--- config.mk ---
export PLATFORM = asap7
export DESIGN_NAME = alu_op_sequencer
export DESIGN_NICKNAME = d
export VERILOG_FILES = /design/src/rtl/alu_op_sequencer_pkg.sv /design/src/rtl/alu_regfile.sv /design/src/rtl/alu_op_sequencer.sv
export SDC_FILE = /design/constraint.sdc
export NUM_CORES = 1
export LEC_CHECK = 0
export ABC_AREA = 0
export BUFFER_PORTS_ARGS = -buffer_cell BUFx2_ASAP7_75t_R
export CAP_MARGIN = 25
export CELL_PAD_IN_SITES_DETAIL_PLACEMENT = 1
export CELL_PAD_IN_SITES_GLOBAL_PLACEMENT = 1
export CORE_MARGIN = 1
export CORE_UTILIZATION = 44
export CORNER = BC
export DETAILED_ROUTE_END_ITERATION = 7
export GPL_ROUTABILITY_DRIVEN = 0
export PLACE_DENSITY_LB_ADDON = 0.3
export SLEW_MARGIN = 20
export SYNTH_ARGS = -nofsm -noshare
export SYNTH_HDL_FRONTEND = slang
export SYNTH_SLANG_ARGS = --single-unit
--- constraint.sdc ---
# times in ps, capacitances in fF
create_clock -name clk -period 240 [get_ports clk]
set_input_delay 72 -clock clk [delete_from_list [all_inputs] [get_ports clk]]
set_output_delay 72 -clock clk [all_outputs]
set_load 0.5 [all_outputs]
--- src/rtl/alu_op_sequencer_pkg.sv ---
// alu_seq_defs: shared definitions for the ALU operation sequencer.
//   - instruction field positions for the fixed 20-bit instruction word
//   - FSM state encoding
package alu_seq_defs;

   localparam int IW          = 20;
   localparam int OP_HI       = 19;
   localparam int OP_LO       = 17;
   localparam int USE_IMM_BIT = 16;
   localparam int WB_EN_BIT   = 15;
   localparam int RD_HI       = 14;
   localparam int RD_LO       = 13;
   localparam int RS_HI       = 12;
   localparam int RS_LO       = 11;
   localparam int RT_HI       = 10;
   localparam int RT_LO       = 9;
   localparam int RSVD_BIT    = 8;
   localparam int IMM_HI      = 7;
   localparam int IMM_LO      = 0;

   typedef enum logic [1:0] {
      IDLE = 2'd0,
      EXEC = 2'd1,
      DONE = 2'd2
   } state_t;

endpackage

--- src/rtl/alu_regfile.sv ---
// alu_regfile: 4 x 8-bit register file.
// Ports:
//   clk, reset            - clock, synchronous active-high reset (clears all regs)
//   we, waddr, wdata      - synchronous write port
//   raddr_a / rdata_a     - combinational operand read port A
//   raddr_b / rdata_b     - combinational operand read port B
//   dbg_sel / dbg_data    - combinational debug read port
module alu_regfile (
   input  logic       clk,
   input  logic       reset,
   input  logic       we,
   input  logic [1:0] waddr,
   input  logic [7:0] wdata,
   input  logic [1:0] raddr_a,
   input  logic [1:0] raddr_b,
   input  logic [1:0] dbg_sel,
   output logic [7:0] rdata_a,
   output logic [7:0] rdata_b,
   output logic [7:0] dbg_data
);

   logic [7:0] regs [4];

   // reset has priority, so a write pending on a reset edge is dropped
   always_ff @(posedge clk) begin
      if (reset) begin
         for (int i = 0; i < 4; i++) regs[i] <= 8'd0;
      end else if (we) begin
         regs[waddr] <= wdata;
      end
   end

   assign rdata_a  = regs[raddr_a];
   assign rdata_b  = regs[raddr_b];
   assign dbg_data = regs[dbg_sel];

endmodule

--- src/rtl/alu_op_sequencer.sv ---
// alu_op_sequencer: drives an external 8-bit ALU from a 4x8 register file.
// Accepts instruction words over valid/ready, registers ALU select/operands,
// writes the ALU result back and latches the ALU flags.
// Ports:
//   clk, reset                       - clock, synchronous active-high reset
//   instr, instr_valid, instr_ready  - instruction handshake
//   alu_s, alu_a, alu_b              - registered ALU select / operands
//   alu_f, alu_ovf, alu_take_branch  - ALU result and flags
//   done                             - one-cycle retire pulse
//   ovf_flag, branch_flag            - flags of the last retired instruction
//   dbg_sel, dbg_data                - combinational register debug read
//
// state | meaning
// IDLE  | ready for an instruction; operands captured on accept
// EXEC  | ALU inputs stable; result written back, flags latched at edge
// DONE  | retire pulse, not ready
module alu_op_sequencer
   import alu_seq_defs::*;
#(
   parameter int IW = 20
) (
   input  logic          clk,
   input  logic          reset,
   input  logic [IW-1:0] instr,
   input  logic          instr_valid,
   output logic          instr_ready,
   output logic [2:0]    alu_s,
   output logic [7:0]    alu_a,
   output logic [7:0]    alu_b,
   input  logic [7:0]    alu_f,
   input  logic          alu_ovf,
   input  logic          alu_take_branch,
   output logic          done,
   output logic          ovf_flag,
   output logic          branch_flag,
   input  logic [1:0]    dbg_sel,
   output logic [7:0]    dbg_data
);

   state_t     state_q, state_d;
   logic       accept, exec;
   logic [1:0] rd_q;
   logic       wb_en_q;
   logic [7:0] rdata_a, rdata_b;

   logic [2:0] op;
   logic       use_imm, wb_en;
   logic [1:0] rd, rs, rt;
   logic [7:0] imm;
   logic       unused_rsvd;

   assign op          = instr[OP_HI:OP_LO];
   assign use_imm     = instr[USE_IMM_BIT];
   assign wb_en       = instr[WB_EN_BIT];
   assign rd          = instr[RD_HI:RD_LO];
   assign rs          = instr[RS_HI:RS_LO];
   assign rt          = instr[RT_HI:RT_LO];
   assign imm         = instr[IMM_HI:IMM_LO];
   assign unused_rsvd = instr[RSVD_BIT];

   alu_regfile u_regfile (
      .clk      (clk),
      .reset    (reset),
      .we       (exec && wb_en_q),
      .waddr    (rd_q),
      .wdata    (alu_f),
      .raddr_a  (rs),
      .raddr_b  (rt),
      .dbg_sel  (dbg_sel),
      .rdata_a  (rdata_a),
      .rdata_b  (rdata_b),
      .dbg_data (dbg_data)
   );

   always_ff @(posedge clk) begin
      if (reset) state_q <= IDLE;
      else       state_q <= state_d;
   end

   // outputs are gated by reset so nothing is offered or retired while it is held
   always_comb begin
      state_d     = state_q;
      instr_ready = 1'b0;
      done        = 1'b0;
      accept      = 1'b0;
      exec        = 1'b0;
      case (state_q)
         IDLE: begin
            instr_ready = ~reset;
            if (instr_valid && !reset) begin
               accept  = 1'b1;
               state_d = EXEC;
            end
         end
         EXEC: begin
            exec    = 1'b1;
            state_d = DONE;
         end
         DONE: begin
            done    = ~reset;
            state_d = IDLE;
         end
         default: state_d = IDLE;
      endcase
   end

   always_ff @(posedge clk) begin
      if (reset) begin
         alu_s       <= 3'd0;
         alu_a       <= 8'd0;
         alu_b       <= 8'd0;
         rd_q        <= 2'd0;
         wb_en_q     <= 1'b0;
         ovf_flag    <= 1'b0;
         branch_flag <= 1'b0;
      end else begin
         if (accept) begin
            alu_s   <= op;
            alu_a   <= rdata_a;
            alu_b   <= use_imm ? imm : rdata_b;
            rd_q    <= rd;
            wb_en_q <= wb_en;
         end
         if (exec) begin
            ovf_flag    <= alu_ovf;
            branch_flag <= alu_take_branch;
         end
      end
   end

endmodule

# Word-level counts from Yosys, hierarchy flattened
# Memory sizes are Yosys's and may differ from the RTL's. A register that Yosys moved wholly into a read port is not among the register bits.
# Cells that the tools add are included.
classes:
  eq_ne: 3
  muxes: 16
  n_bitwise: 1
  reduce_logical: 5
op_table:
  columns: ["op", "count"]
  rows:
  - ["$mux 8", 2]
  - ["$mux 1", 11]
  - ["$reduce_or 8->1", 1]
  - ["$mux 2", 2]
  - ["$pmux 2 s2", 1]
  - ["$eq 2x1->1 const B", 1]
  - ["$eq 2x2->1 const B", 1]
  - ["$logic_and 1x1->1", 2]
  - ["$logic_not 2->1", 1]
  - ["$ne 2x2->1 const B", 1]
  - ["$logic_not 1->1", 1]
  - ["$not 1->1", 1]
word_totals:
  ff_bits: 18
  ramBits: 32
  inputBits: 35
  out_inout_bits: 31
  memories: 1
mem_list:
  columns: ["name", "depth", "word_bits", "read_ports", "rd_ports_with_merged_regs", "wr", "line", "rtl"]
  rows:
  - ["u_regfile.regs", 4, 8, 3, 1, 4, "alu_regfile.sv:22", "logic [7:0] regs [4];"]

# Logic depth before layout (Yosys ltp)
# Gate-level depths: netlist (run 1).
depth:
  ltp_word: 8
  ltp_mapped: 7
  ltp_nobuf: 5

# Modules after synthesis
# A second synthesis (run 1) with hierarchy kept.
unflattened:
  hier_cells: 462
  hier_area_um2: 54.792
by_module_without_submodules:
  columns: ["mod", "n_inst", "cells_per_inst", "area_each_um2", "seq_area_each_um2"]
  rows:
  - ["alu_regfile", 1, 309, 35.575, 9.331]
  - ["alu_op_sequencer", 1, 153, 19.216, 7.582]

# Worst setup path before layout (run 1)
# Ideal clock, no wire load.
synth_path:
  kind: "input to output"
  startpoint: "in reset"
  endpoint: "out done"
  t_arrival_ps: 156.8
  t_required_ps: 168.0
  path_slack_ps: 11.2
  path_stages: 4
  path_buffers: 2
  cell_sequence: "BUFx3 -> INVx1 -> BUFx2 -> AND3x1"
synth_between:
  elab_chain_cells: 2
synth_rtl:
  columns: ["item", "line", "rtl"]
  rows:
  - ["start: declaration", "alu_op_sequencer.sv:23", "input logic reset,"]
  - ["$not 1->1", "alu_op_sequencer.sv:100", "done = ~reset;"]
  - ["$mux 1", "alu_op_sequencer.sv:87", "case (state_q)"]
  - ["end: declaration", "alu_op_sequencer.sv:33", "output logic done,"]
# No other way between the ends.

# Worst setup path in the final report (run 1)
layout_path:
  startpoint: "in dbg_sel[1]"
  endpoint: "out dbg_data[7]"
layout_between:
  elab_chain_cells: 1
layout_rtl:
  columns: ["item", "line", "rtl"]
  rows:
  - ["start: declaration", "alu_op_sequencer.sv:36", "input logic [1:0] dbg_sel,"]
  - ["$mem_v2 4x8", null, null]
  - ["end: declaration", "alu_op_sequencer.sv:37", "output logic [7:0] dbg_data"]
# No other way between the ends.

==> reports/results.tsv, run 1 <==
metric	value	unit
input/output buffers	64	
simple-gate share of the synthesized area	0.189	
top cell type by total area after synthesis	DFFHQNx1	
CTS root buf	BUFx2	
Filler cells	781	
largest family of logic cells by synthesized area	compound AO/OA/AOI/OAI gates	
Worst EP arrival	165	ps
r2r setup slk	52	ps
Core ar.	102	sq um
clk slew on worst S/H paths	23	ps
Final Hold Viols	0	
WL final	1070	um
share of the yosys chip area belonging to registers	0.361	
hold-fix buffers at CTS	0	
FF-to-FF path depth	5	
number of global-route vias before repair	3579	
Hold WC Path Type	input pin to flop	
nets	495	
vias post-DR	3678	
hold path endpoint	u_regfile.regs[1][3]	
Mapped Cells	396	
gr usage total	0.0886	
crit path kind	input pin to output pin	
wire length per cell	1.99	um
Max clock buf depth	2	
crit share post-route	0.986	
Max Fanout on Critical Path	8	
Compound-Gate Fraction of Synth Area	0.347	
Ys Warns	1	
Reg area	17.0	sq um
Netlist cell types	20	
n_diodes	0	
post-synth net total	431	
Total Power	0.848	mW
Routed Antenna Nets	0	
Worst Hold Launch	alu_f[3]	
# rows	37	
fin. max-slew vios	0	
Hold Path Cell Cnt	2	
chip width	12.3	um
number of max-cap violations	0	
WP data required	168	ps
Placement Setup Slack	-2.93	ps
commonest non-fill, non-tap cells in the layout	BUFx2 (74), INVx1 (52), DFFHQNx1 (51)	
final setup vio count	0	
I/O pins	66	
RR Endpoint	alu_b[5]	
Initial Utilization	0.457	
area occupied by multi-input gates	25.1	sq um
maximum VDD drop	0.00469	V
area grow syn2layout	17.7	%
Slew @ Worst Pin	82.5	ps
total CTS buffers	9	
largest net degree at the start of global routing	33	
hpwl dp	783	um
residual DRC count	0	
RSZ-0062 raised after global routing	true	
f_max	4220	MHz
fraction of layout cells with a size suffix above 1	0.439	
P_leak	36.8	nW
fin crit period	237	ps
slew margin rel.	0.742	
Final WS setup	3.28	ps
Initial DRC Count	112	
Clock Sinks	58	
first-pass GRT wire length	1720	um
Mapped Area	46.9	sq um
outcome	finished, final reports clean	
Skew-Pair Late Insertion Delay	46	ps
FF-to-FF Start	state_q[1]	
drt first pass iters	4	
Synth top area share	0.361	
number of setup buffers added after CTS	0	
top post-synthesis cells by area	DFFHQNx1 (36%), OA211x2 (12%), AO21x1 (9.3%), OA21x2 (7.0%), NAND2x1 (6.3%)	
Worst setup SP type	input pin	
CTS tree	built	
commonest non-fill, non-tap cell in the layout	BUFx2	
Layout Skew	3.89	ps
H-Tree Depth	3	
#FFs+latches synth	58	
Syn Area/Cell	0.118	sq um
XOR/XNOR Fraction of Synth Area	0	
Power Density	15400	nW/um^2
drt via density	6.82	
DIE AREA	152	sq um
die height	12.3	um
fraction of the mapped netlist area in adder cells	0	
grt total ovfl	0	
Critical Path End Type	output pin	
[worst max-delay path, cell delays in order]
cell     delay [ps]
BUFx4f           13
BUFx6f           17
NAND2x1           6
OA211x2          25
AO21x1           16
BUFx2            13
[layout make-up]
type	count	share of cell area
clock buffers	14	0.0309
repair buffers	81	0.119
flip-flops and latches	58	0.308
inverters	55	0.0444
clock inverters	2	0.00264
well taps	74	0.0391
multi-input cells	255	0.455
[worst max-delay path by stage]
stage / from / to / slack, ps / depth (start not counted)
after CTS: dbg_sel[1] / dbg_data[4] / 0.3 / 6
after detailed placement: dbg_sel[1] / dbg_data[7] / -3 / 6
after global routing: u_regfile.regs[2][1] / dbg_data[1] / -0.6 / 4
after global placement: dbg_sel[1] / dbg_data[7] / -3 / 6
final: dbg_sel[1] / dbg_data[7] / 3 / 6
after floorplan: reset / done / 11 / 4
[state kept, by name, indices dropped and copies added, names as in the netlist]
register / count
alu_a: 8
alu_b: 8
alu_s: 3
branch_flag: 1
ovf_flag: 1
rd_q: 2
state_q: 2
u_regfile.regs: 32
wb_en_q: 1
[power breakdown]
part	leakage, nW	internal [mW]	total, mW	switching, mW
registers	9.80	0.383	0.391	0.00805
logic	25.5	0.0710	0.138	0.0667
clock network	1.49	0.176	0.319	0.143
[layer usage]
layer	routed length, um	up-vias	GRT usage
M1	-	1471	-
M6	0	0	0
M4	86	38	0.0302
M2	458	1999	0.212
M5	31	0	0.0252
M3	497	170	0.168
M7	0	-	0
[what timing repair did]
item / in CTS / in global routing
endpoints found under the hold margin: 0 / 0
pin swaps: 0 / 0
endpoints found under the setup margin: 7 / 8
gates cloned: 2 / 0
resized for setup: 1 / 9
[cells in the mapped netlist (all sizes together)]
master  count
BUF        28
AO31        1
DFFHQN     58
OR2        14
OA211      48
OA21       32
NOR2       27
OAI21      24
AND2        1
OR5         3
OR4         1
AO21       50
INV        55
AND3       12
OR3         8
NAND2      34
[logic make-up (layout without fill, tap and decap cells)]
family,count (synthesis),in the layout
compound gates,155,155
simple gates,100,100
buf+inv,83,152
flops,58,58
[metrics by stage]
step | cells | hold slack [ps] | setup TNS, ps | cell area, sq um | utilization
2_1_floorplan | 396 | 44.9 | 0 | 46.9 | -
3_3_place_gp | 521 | 46.1 | -13.8 | 53.0 | 0.517
3_5_place_dp | 521 | 46.4 | -14.7 | 53.0 | 0.517
4_1_cts | 539 | 41.8 | 0 | 55.0 | 0.537
5_1_grt | 539 | 39.7 | -0.579 | 55.2 | 0.538
6_report | 539 | 42.5 | 0 | 55.2 | 0.538
Note: power is estimated with default switching activity, not from simulation.
==> run 2, diff against run 1 <==
--- a/config.mk
+++ b/config.mk
@@ -16,6 +16,7 @@
 export DETAILED_ROUTE_END_ITERATION = 7
 export GPL_ROUTABILITY_DRIVEN = 0
 export PLACE_DENSITY_LB_ADDON = 0.3
+export SETUP_SLACK_MARGIN = 15.0
 export SLEW_MARGIN = 20
 export SYNTH_ARGS = -nofsm -noshare
 export SYNTH_HDL_FRONTEND = slang
==> run 2 against run 1 <==
Net effect: non-clock buffer count grew 22; routed wire length grew 2.0%; sequential share of layout area shrank 0.98 points; sequential power is essentially flat; die area is the same; cell count grew 4.1%; global-route usage shrank 0.056 points; worst setup slack gained 4.7 ps; count of clock-buffer cells in the layout grew 2; largest cell class unchanged.
==> reports/results.tsv, run 2 (synthesis results as in run 1) <==
metric	value	unit	change
outcome	finished, final reports clean		unchanged
final setup vio count	0		unchanged
CTS root buf	BUFx2		unchanged
M4 wire length	91	um	was 86 um
gr usage total	0.0881		was 0.0886
drt via density	6.73		was 6.82
Core Util, Final	0.561		was 0.538
Total Power	0.817	mW	was 0.848 mW
FF-to-FF path depth	5		unchanged
Layout Skew	3.69	ps	was 3.89 ps
n_diodes	0		unchanged
CP Cell Sequence	BUFx12f > BUFx12f > NAND2x1 > OA211x2 > AO21x1 > BUFx3		was BUFx4f > BUFx6f > NAND2x1 > OA211x2 > AO21x1 > BUFx2
largest net degree at the start of global routing	25		was 33
Skew-Pair Late Insertion Delay	46	ps	about the same
commonest non-fill, non-tap cells in the layout	BUFx2 (70), INVx1 (50), AO21x1 (50)		was BUFx2 (74), INVx1 (52), DFFHQNx1 (51)
Worst Hold Launch	alu_f[2]		was alu_f[3]
Filler cells	782		was 781
crit path from	dbg_sel[1]		unchanged
worst path bufs/invs	3		unchanged
vias post-DR	3775		was 3,678
hpwl dp	776	um	was 783 um
wire length per cell	1.95	um	was 1.99 um
FF-to-FF Start	state_q[0]		was state_q[1]
CTS tree	built		unchanged
drt first pass iters	4		unchanged
hold path endpoint	u_regfile.regs[0][2]		was u_regfile.regs[1][3]
slew margin rel.	0.726		was 0.742
first-pass GRT wire length	1710	um	was 1720 um
Hold WC Path Type	input pin to flop		unchanged
worst hold slack	41.8	ps	was 42.5 ps
area grow syn2layout	22.6	%	was 17.7%
M2 wire length	477	um	was 458 um
setup TNS	0	ps	unchanged
crit path kind	input pin to output pin		unchanged
fin. max-slew vios	0		unchanged
crit share post-route	0.967		was 0.986
DIE AREA	152	sq um	unchanged
r2r setup slk	43	ps	was 52 ps
number of max-cap violations	0		unchanged
f_max	4310	MHz	was 4220 MHz
most used cell, CP	BUFx12f		
clk slew on worst S/H paths	22	ps	was 23 ps
Critical Path End Type	output pin		unchanged
Initial Utilization	0.457		unchanged
Power Density	14200	nW/um^2	was 15,400 nW/um^2
Hold Path Cell Cnt	2		unchanged
RSZ-0062 raised after global routing	true		unchanged
Routed Antenna Nets	0		unchanged
chip width	12.3	um	unchanged
Max clock buf depth	2		unchanged
Worst setup SP type	input pin		unchanged
RR Endpoint	alu_b[4]		was alu_b[5]
I/O pins	66		unchanged
number of global-route vias before repair	3574		was 3,579
die height	12.3	um	unchanged
M3 wire length	492	um	was 497 um
Clock Sinks	58		unchanged
Top Registers	u_regfile.regs (32), alu_a (8), alu_b (8)		unchanged
input/output buffers	64		unchanged
total CTS buffers	9		unchanged
Initial DRC Count	70		was 112
WP data required	168	ps	about the same
WL final	1100	um	was 1070 um
Final WS setup	7.94	ps	was 3.28 ps
Max Fanout on Critical Path	6		was 8
Final Hold Viols	0		unchanged
most flop-heavy register	u_regfile.regs		unchanged
Core ar.	102	sq um	unchanged
grt total ovfl	0		unchanged
P_leak	40.5	nW	was 36.8 nW
Crit path largest cell delay	25	ps	about the same
hold-fix buffers at CTS	0		unchanged
number of flip-flops in the largest register	32		unchanged
H-Tree Depth	3		unchanged
Placement Setup Slack	-3.25	ps	was -2.93 ps
Worst path slowest cell	OA211x2		unchanged
CP top delay family	compound AO/OA/AOI/OAI gates		was buffers and inverters
Worst EP arrival	160	ps	was 165 ps
maximum VDD drop	0.00423	V	was 0.00469 V
fin crit period	232	ps	was 237 ps
commonest non-fill, non-tap cell in the layout	BUFx2		unchanged
# rows	37		unchanged
nets	517		was 495
fraction of layout cells with a size suffix above 1	0.489		was 0.439
Slew @ Worst Pin	87.6	ps	was 82.5 ps
residual DRC count	0		unchanged
## run 2: cell count changes in the layout (fill, tap and decap cells not counted), sizes merged
cell and change:
BUF +24, INV -2
## run 2: how the worst max path moves through the flow
stage / end / slack (ps) / cells after the start
2_1_floorplan: dbg_data[0] / 17 / 4
3_3_place_gp: dbg_data[3] / -2 / 6
3_5_place_dp: dbg_data[3] / -3 / 6
4_1_cts: dbg_data[0] / 9 / 6
5_1_grt: dbg_data[3] / 6 / 6
6_report: dbg_data[2] / 8 / 6
## run 2: what timing repair did
| item | in CTS | in global routing |
|---|---|---|
| setup endpoints to repair | 9 | 8 |
| setup buffers | 11 | 10 |
| pin swaps | 0 | 0 |
| gates cloned | 2 | 0 |
| gates resized for setup | 26 | 8 |
## run 2: power breakdown
group          internal, mW  switching [mW]
clock network         0.146           0.134
registers             0.383         0.00706
logic                0.0775          0.0691
total                 0.607           0.211
## run 2: layout make-up
| class | count | area [sq um] | area share |
|---|---|---|---|
| multi-input cells | 255 | 25.1 | 0.437 |
| flip-flops and latches | 58 | 17.2 | 0.299 |
| repair buffers | 103 | 8.94 | 0.155 |
| inverters | 55 | 2.48 | 0.0431 |
| well taps | 74 | 2.16 | 0.0375 |
| clock buffers | 16 | 1.62 | 0.0282 |
## run 2: per-layer routing
layer / vias to the layer above / share of wire / track usage
M7: - / 0 / 0
M6: 0 / 0 / 0
M5: 0 / 0.031 / 0.0290
M4: 39 / 0.083 / 0.0283
M3: 171 / 0.45 / 0.165
M2: 2050 / 0.44 / 0.211
M1: 1515 / - / -
## run 2: stage by stage
stage / instances / area, sq um
after global routing: 561 / 57.5
after CTS: 551 / 56.5
after floorplan: 396 / 46.9
after global placement: 522 / 53.0
final: 561 / 57.5
after detailed placement: 522 / 53.0
## run 2: worst register-to-register path: stages (launching register included)
cell and delay (ps):
DFFHQNx1 50, INVx1 21, OR4x2 45, INVx2 36, AO21x1 21, OA21x2 16
==> run 3, diff against run 2 <==
--- a/config.mk
+++ b/config.mk
@@ -10,6 +10,7 @@
 export CAP_MARGIN = 25
 export CELL_PAD_IN_SITES_DETAIL_PLACEMENT = 1
 export CELL_PAD_IN_SITES_GLOBAL_PLACEMENT = 1
+export CORE_ASPECT_RATIO = 0.9
 export CORE_MARGIN = 1
 export CORE_UTILIZATION = 44
 export CORNER = BC
==> run 3 against run 2 <==
Net effect: count of clock-buffer cells in the layout decreased by 1; combinational power decreased by 3%; hold slack improved by 0.72 ps; cell area about the same; critical path type unchanged; largest power group is now clock.
==> reports/results.tsv, run 3 (synthesis results as in run 1) <==
metric	value	unit	change
outcome	finished, final reports clean		unchanged
Power Density	16300	nW/um^2	was 14,200 nW/um^2
WP data required	168	ps	about the same
Worst Hold Launch	alu_f[4]		was alu_f[2]
Skew-Pair Late Insertion Delay	46	ps	about the same
Critical Path End Type	output pin		unchanged
commonest non-fill, non-tap cell in the layout	BUFx2		unchanged
r2r setup slk	56	ps	was 43 ps
most flop-heavy register	u_regfile.regs		unchanged
chip width	12.9	um	was 12.3 um
gr usage total	0.0872		was 0.0881
Worst EP arrival	161	ps	was 160 ps
total CTS buffers	9		unchanged
input/output buffers	64		unchanged
Initial DRC Count	100		was 70
clk slew on worst S/H paths	17	ps	was 22 ps
commonest non-fill, non-tap cells in the layout	BUFx2 (62), AO21x1 (50), INVx1 (49)		was BUFx2 (70), INVx1 (50), AO21x1 (50)
Hold Path Cell Cnt	2		unchanged
hpwl dp	783	um	was 776 um
Top Registers	u_regfile.regs (32), alu_a (8), alu_b (8)		unchanged
RSZ-0062 raised after global routing	true		unchanged
drt first pass iters	2		was 4
n_diodes	0		unchanged
H-Tree Depth	3		unchanged
grt total ovfl	0		unchanged
largest net degree at the start of global routing	33		was 25
Slew @ Worst Pin	101	ps	was 87.6 ps
Max Fanout on Critical Path	7		was 6
DIE AREA	152	sq um	about the same
Final WS setup	6.75	ps	was 7.94 ps
FF-to-FF path depth	5		unchanged
die height	11.8	um	was 12.3 um
nets	511		was 517
final setup vio count	0		unchanged
wire length per cell	1.96	um	was 1.95 um
WL final	1080	um	was 1100 um
residual DRC count	0		unchanged
drt via density	6.84		was 6.73
CTS tree	built		unchanged
Routed Antenna Nets	0		unchanged
number of max-cap violations	0		unchanged
Core ar.	103	sq um	was 102 sq um
Initial Utilization	0.457		about the same
vias post-DR	3769		was 3,775
Placed Area	52.6	sq um	was 53.0 sq um
Clock Sinks	58		unchanged
Core Util, Final	0.561		about the same
# rows	35		was 37
Total Power	0.937	mW	was 0.817 mW
area grow syn2layout	22.7	%	was 22.6%
RR Endpoint	alu_b[4]		unchanged
Hold WC Path Type	input pin to flop		unchanged
crit path kind	input pin to output pin		unchanged
CTS root buf	BUFx4		was BUFx2
Placement Setup Slack	-3.13	ps	was -3.25 ps
fin. max-slew vios	0		unchanged
P_leak	40.7	nW	was 40.5 nW
f_max	4290	MHz	was 4310 MHz
Worst setup SP type	input pin		unchanged
Layout Skew	3.46	ps	was 3.69 ps
FF-to-FF Start	state_q[0]		unchanged
fraction of layout cells with a size suffix above 1	0.486		was 0.489
fin crit period	233	ps	was 232 ps
maximum VDD drop	0.00871	V	was 0.00423 V
final instance area	57.5	sq um	about the same
number of global-route vias before repair	3497		was 3,574
Max clock buf depth	2		unchanged
crit share post-route	0.972		was 0.967
hold path endpoint	u_regfile.regs[0][4]		was u_regfile.regs[0][2]
slew margin rel.	0.684		was 0.726
Final Hold Viols	0		unchanged
I/O pins	66		unchanged
number of flip-flops in the largest register	32		unchanged
first-pass GRT wire length	1690	um	was 1710 um
==> run 3: changes by cell type in the layout (fill, tap and decap cells not counted), sizes merged <==
cell,before,now
INV,55,56
BUF,119,112
==> run 3: timing repair <==
item | 4_1_cts | 5_1_grt
gates cloned | 2 | 0
resized for setup | 23 | 8
setup endpoints to repair | 9 | 9
hold buffers | 0 | 0
setup buffers | 8 | 10
==> run 3: where the power goes <==
| group | internal [mW] | switching [mW] | total (mW) |
|---|---|---|---|
| combinational | 0.0754 | 0.0678 | 0.143 |
| sequential | 0.385 | 0.00760 | 0.393 |
| clock | 0.255 | 0.146 | 0.401 |
==> run 3: how the worst max path moves through the flow <==
stage / from / to / slack [ps] / cells after the start
after global placement: dbg_sel[1] / dbg_data[3] / -3 / 6
after detailed placement: dbg_sel[1] / dbg_data[3] / -3 / 6
after CTS: dbg_sel[1] / dbg_data[3] / 9 / 6
final: dbg_sel[1] / dbg_data[4] / 7 / 6
after floorplan: dbg_sel[0] / dbg_data[0] / 17 / 4
after global routing: u_regfile.regs[0][4] / dbg_data[4] / 5 / 4
==> run 3: per-stage QoR <==
stage               instances  hold slack, ps  TNS, ps
finish                    551            42.6        0
global route              551            40.8        0
CTS                       541            42.3        0
detailed placement        515            46.5    -9.49
global placement          515            46.1    -8.17
floorplan                 396            44.9        0
==> run 3: final cells by class <==
| class | count | area, sq um |
|---|---|---|
| fill | 796 | 45.0 |
| multi-input combinational | 255 | 25.2 |
| sequential | 58 | 17.2 |
| timing repair buffer | 97 | 8.24 |
| inverter | 55 | 2.49 |
| clock buffer | 15 | 2.33 |
| tap | 70 | 2.04 |
| clock inverter | 1 | 0.0729 |
==> run 3: worst max-delay path, stage by stage <==
cell and delay (ps):
BUFx12f 11, BUFx12f 13, NAND2x1 6, OA211x2 26, AO21x1 18, BUFx3 13
==> run 3: routing by layer <==
layer	vias to the layer above	routed length, um	GRT usage
M7	-	0	0
M6	0	0	0
M5	0	36	0.0289
M4	40	96	0.0236
M3	183	466	0.152
M2	2043	479	0.224
M1	1503	-	-
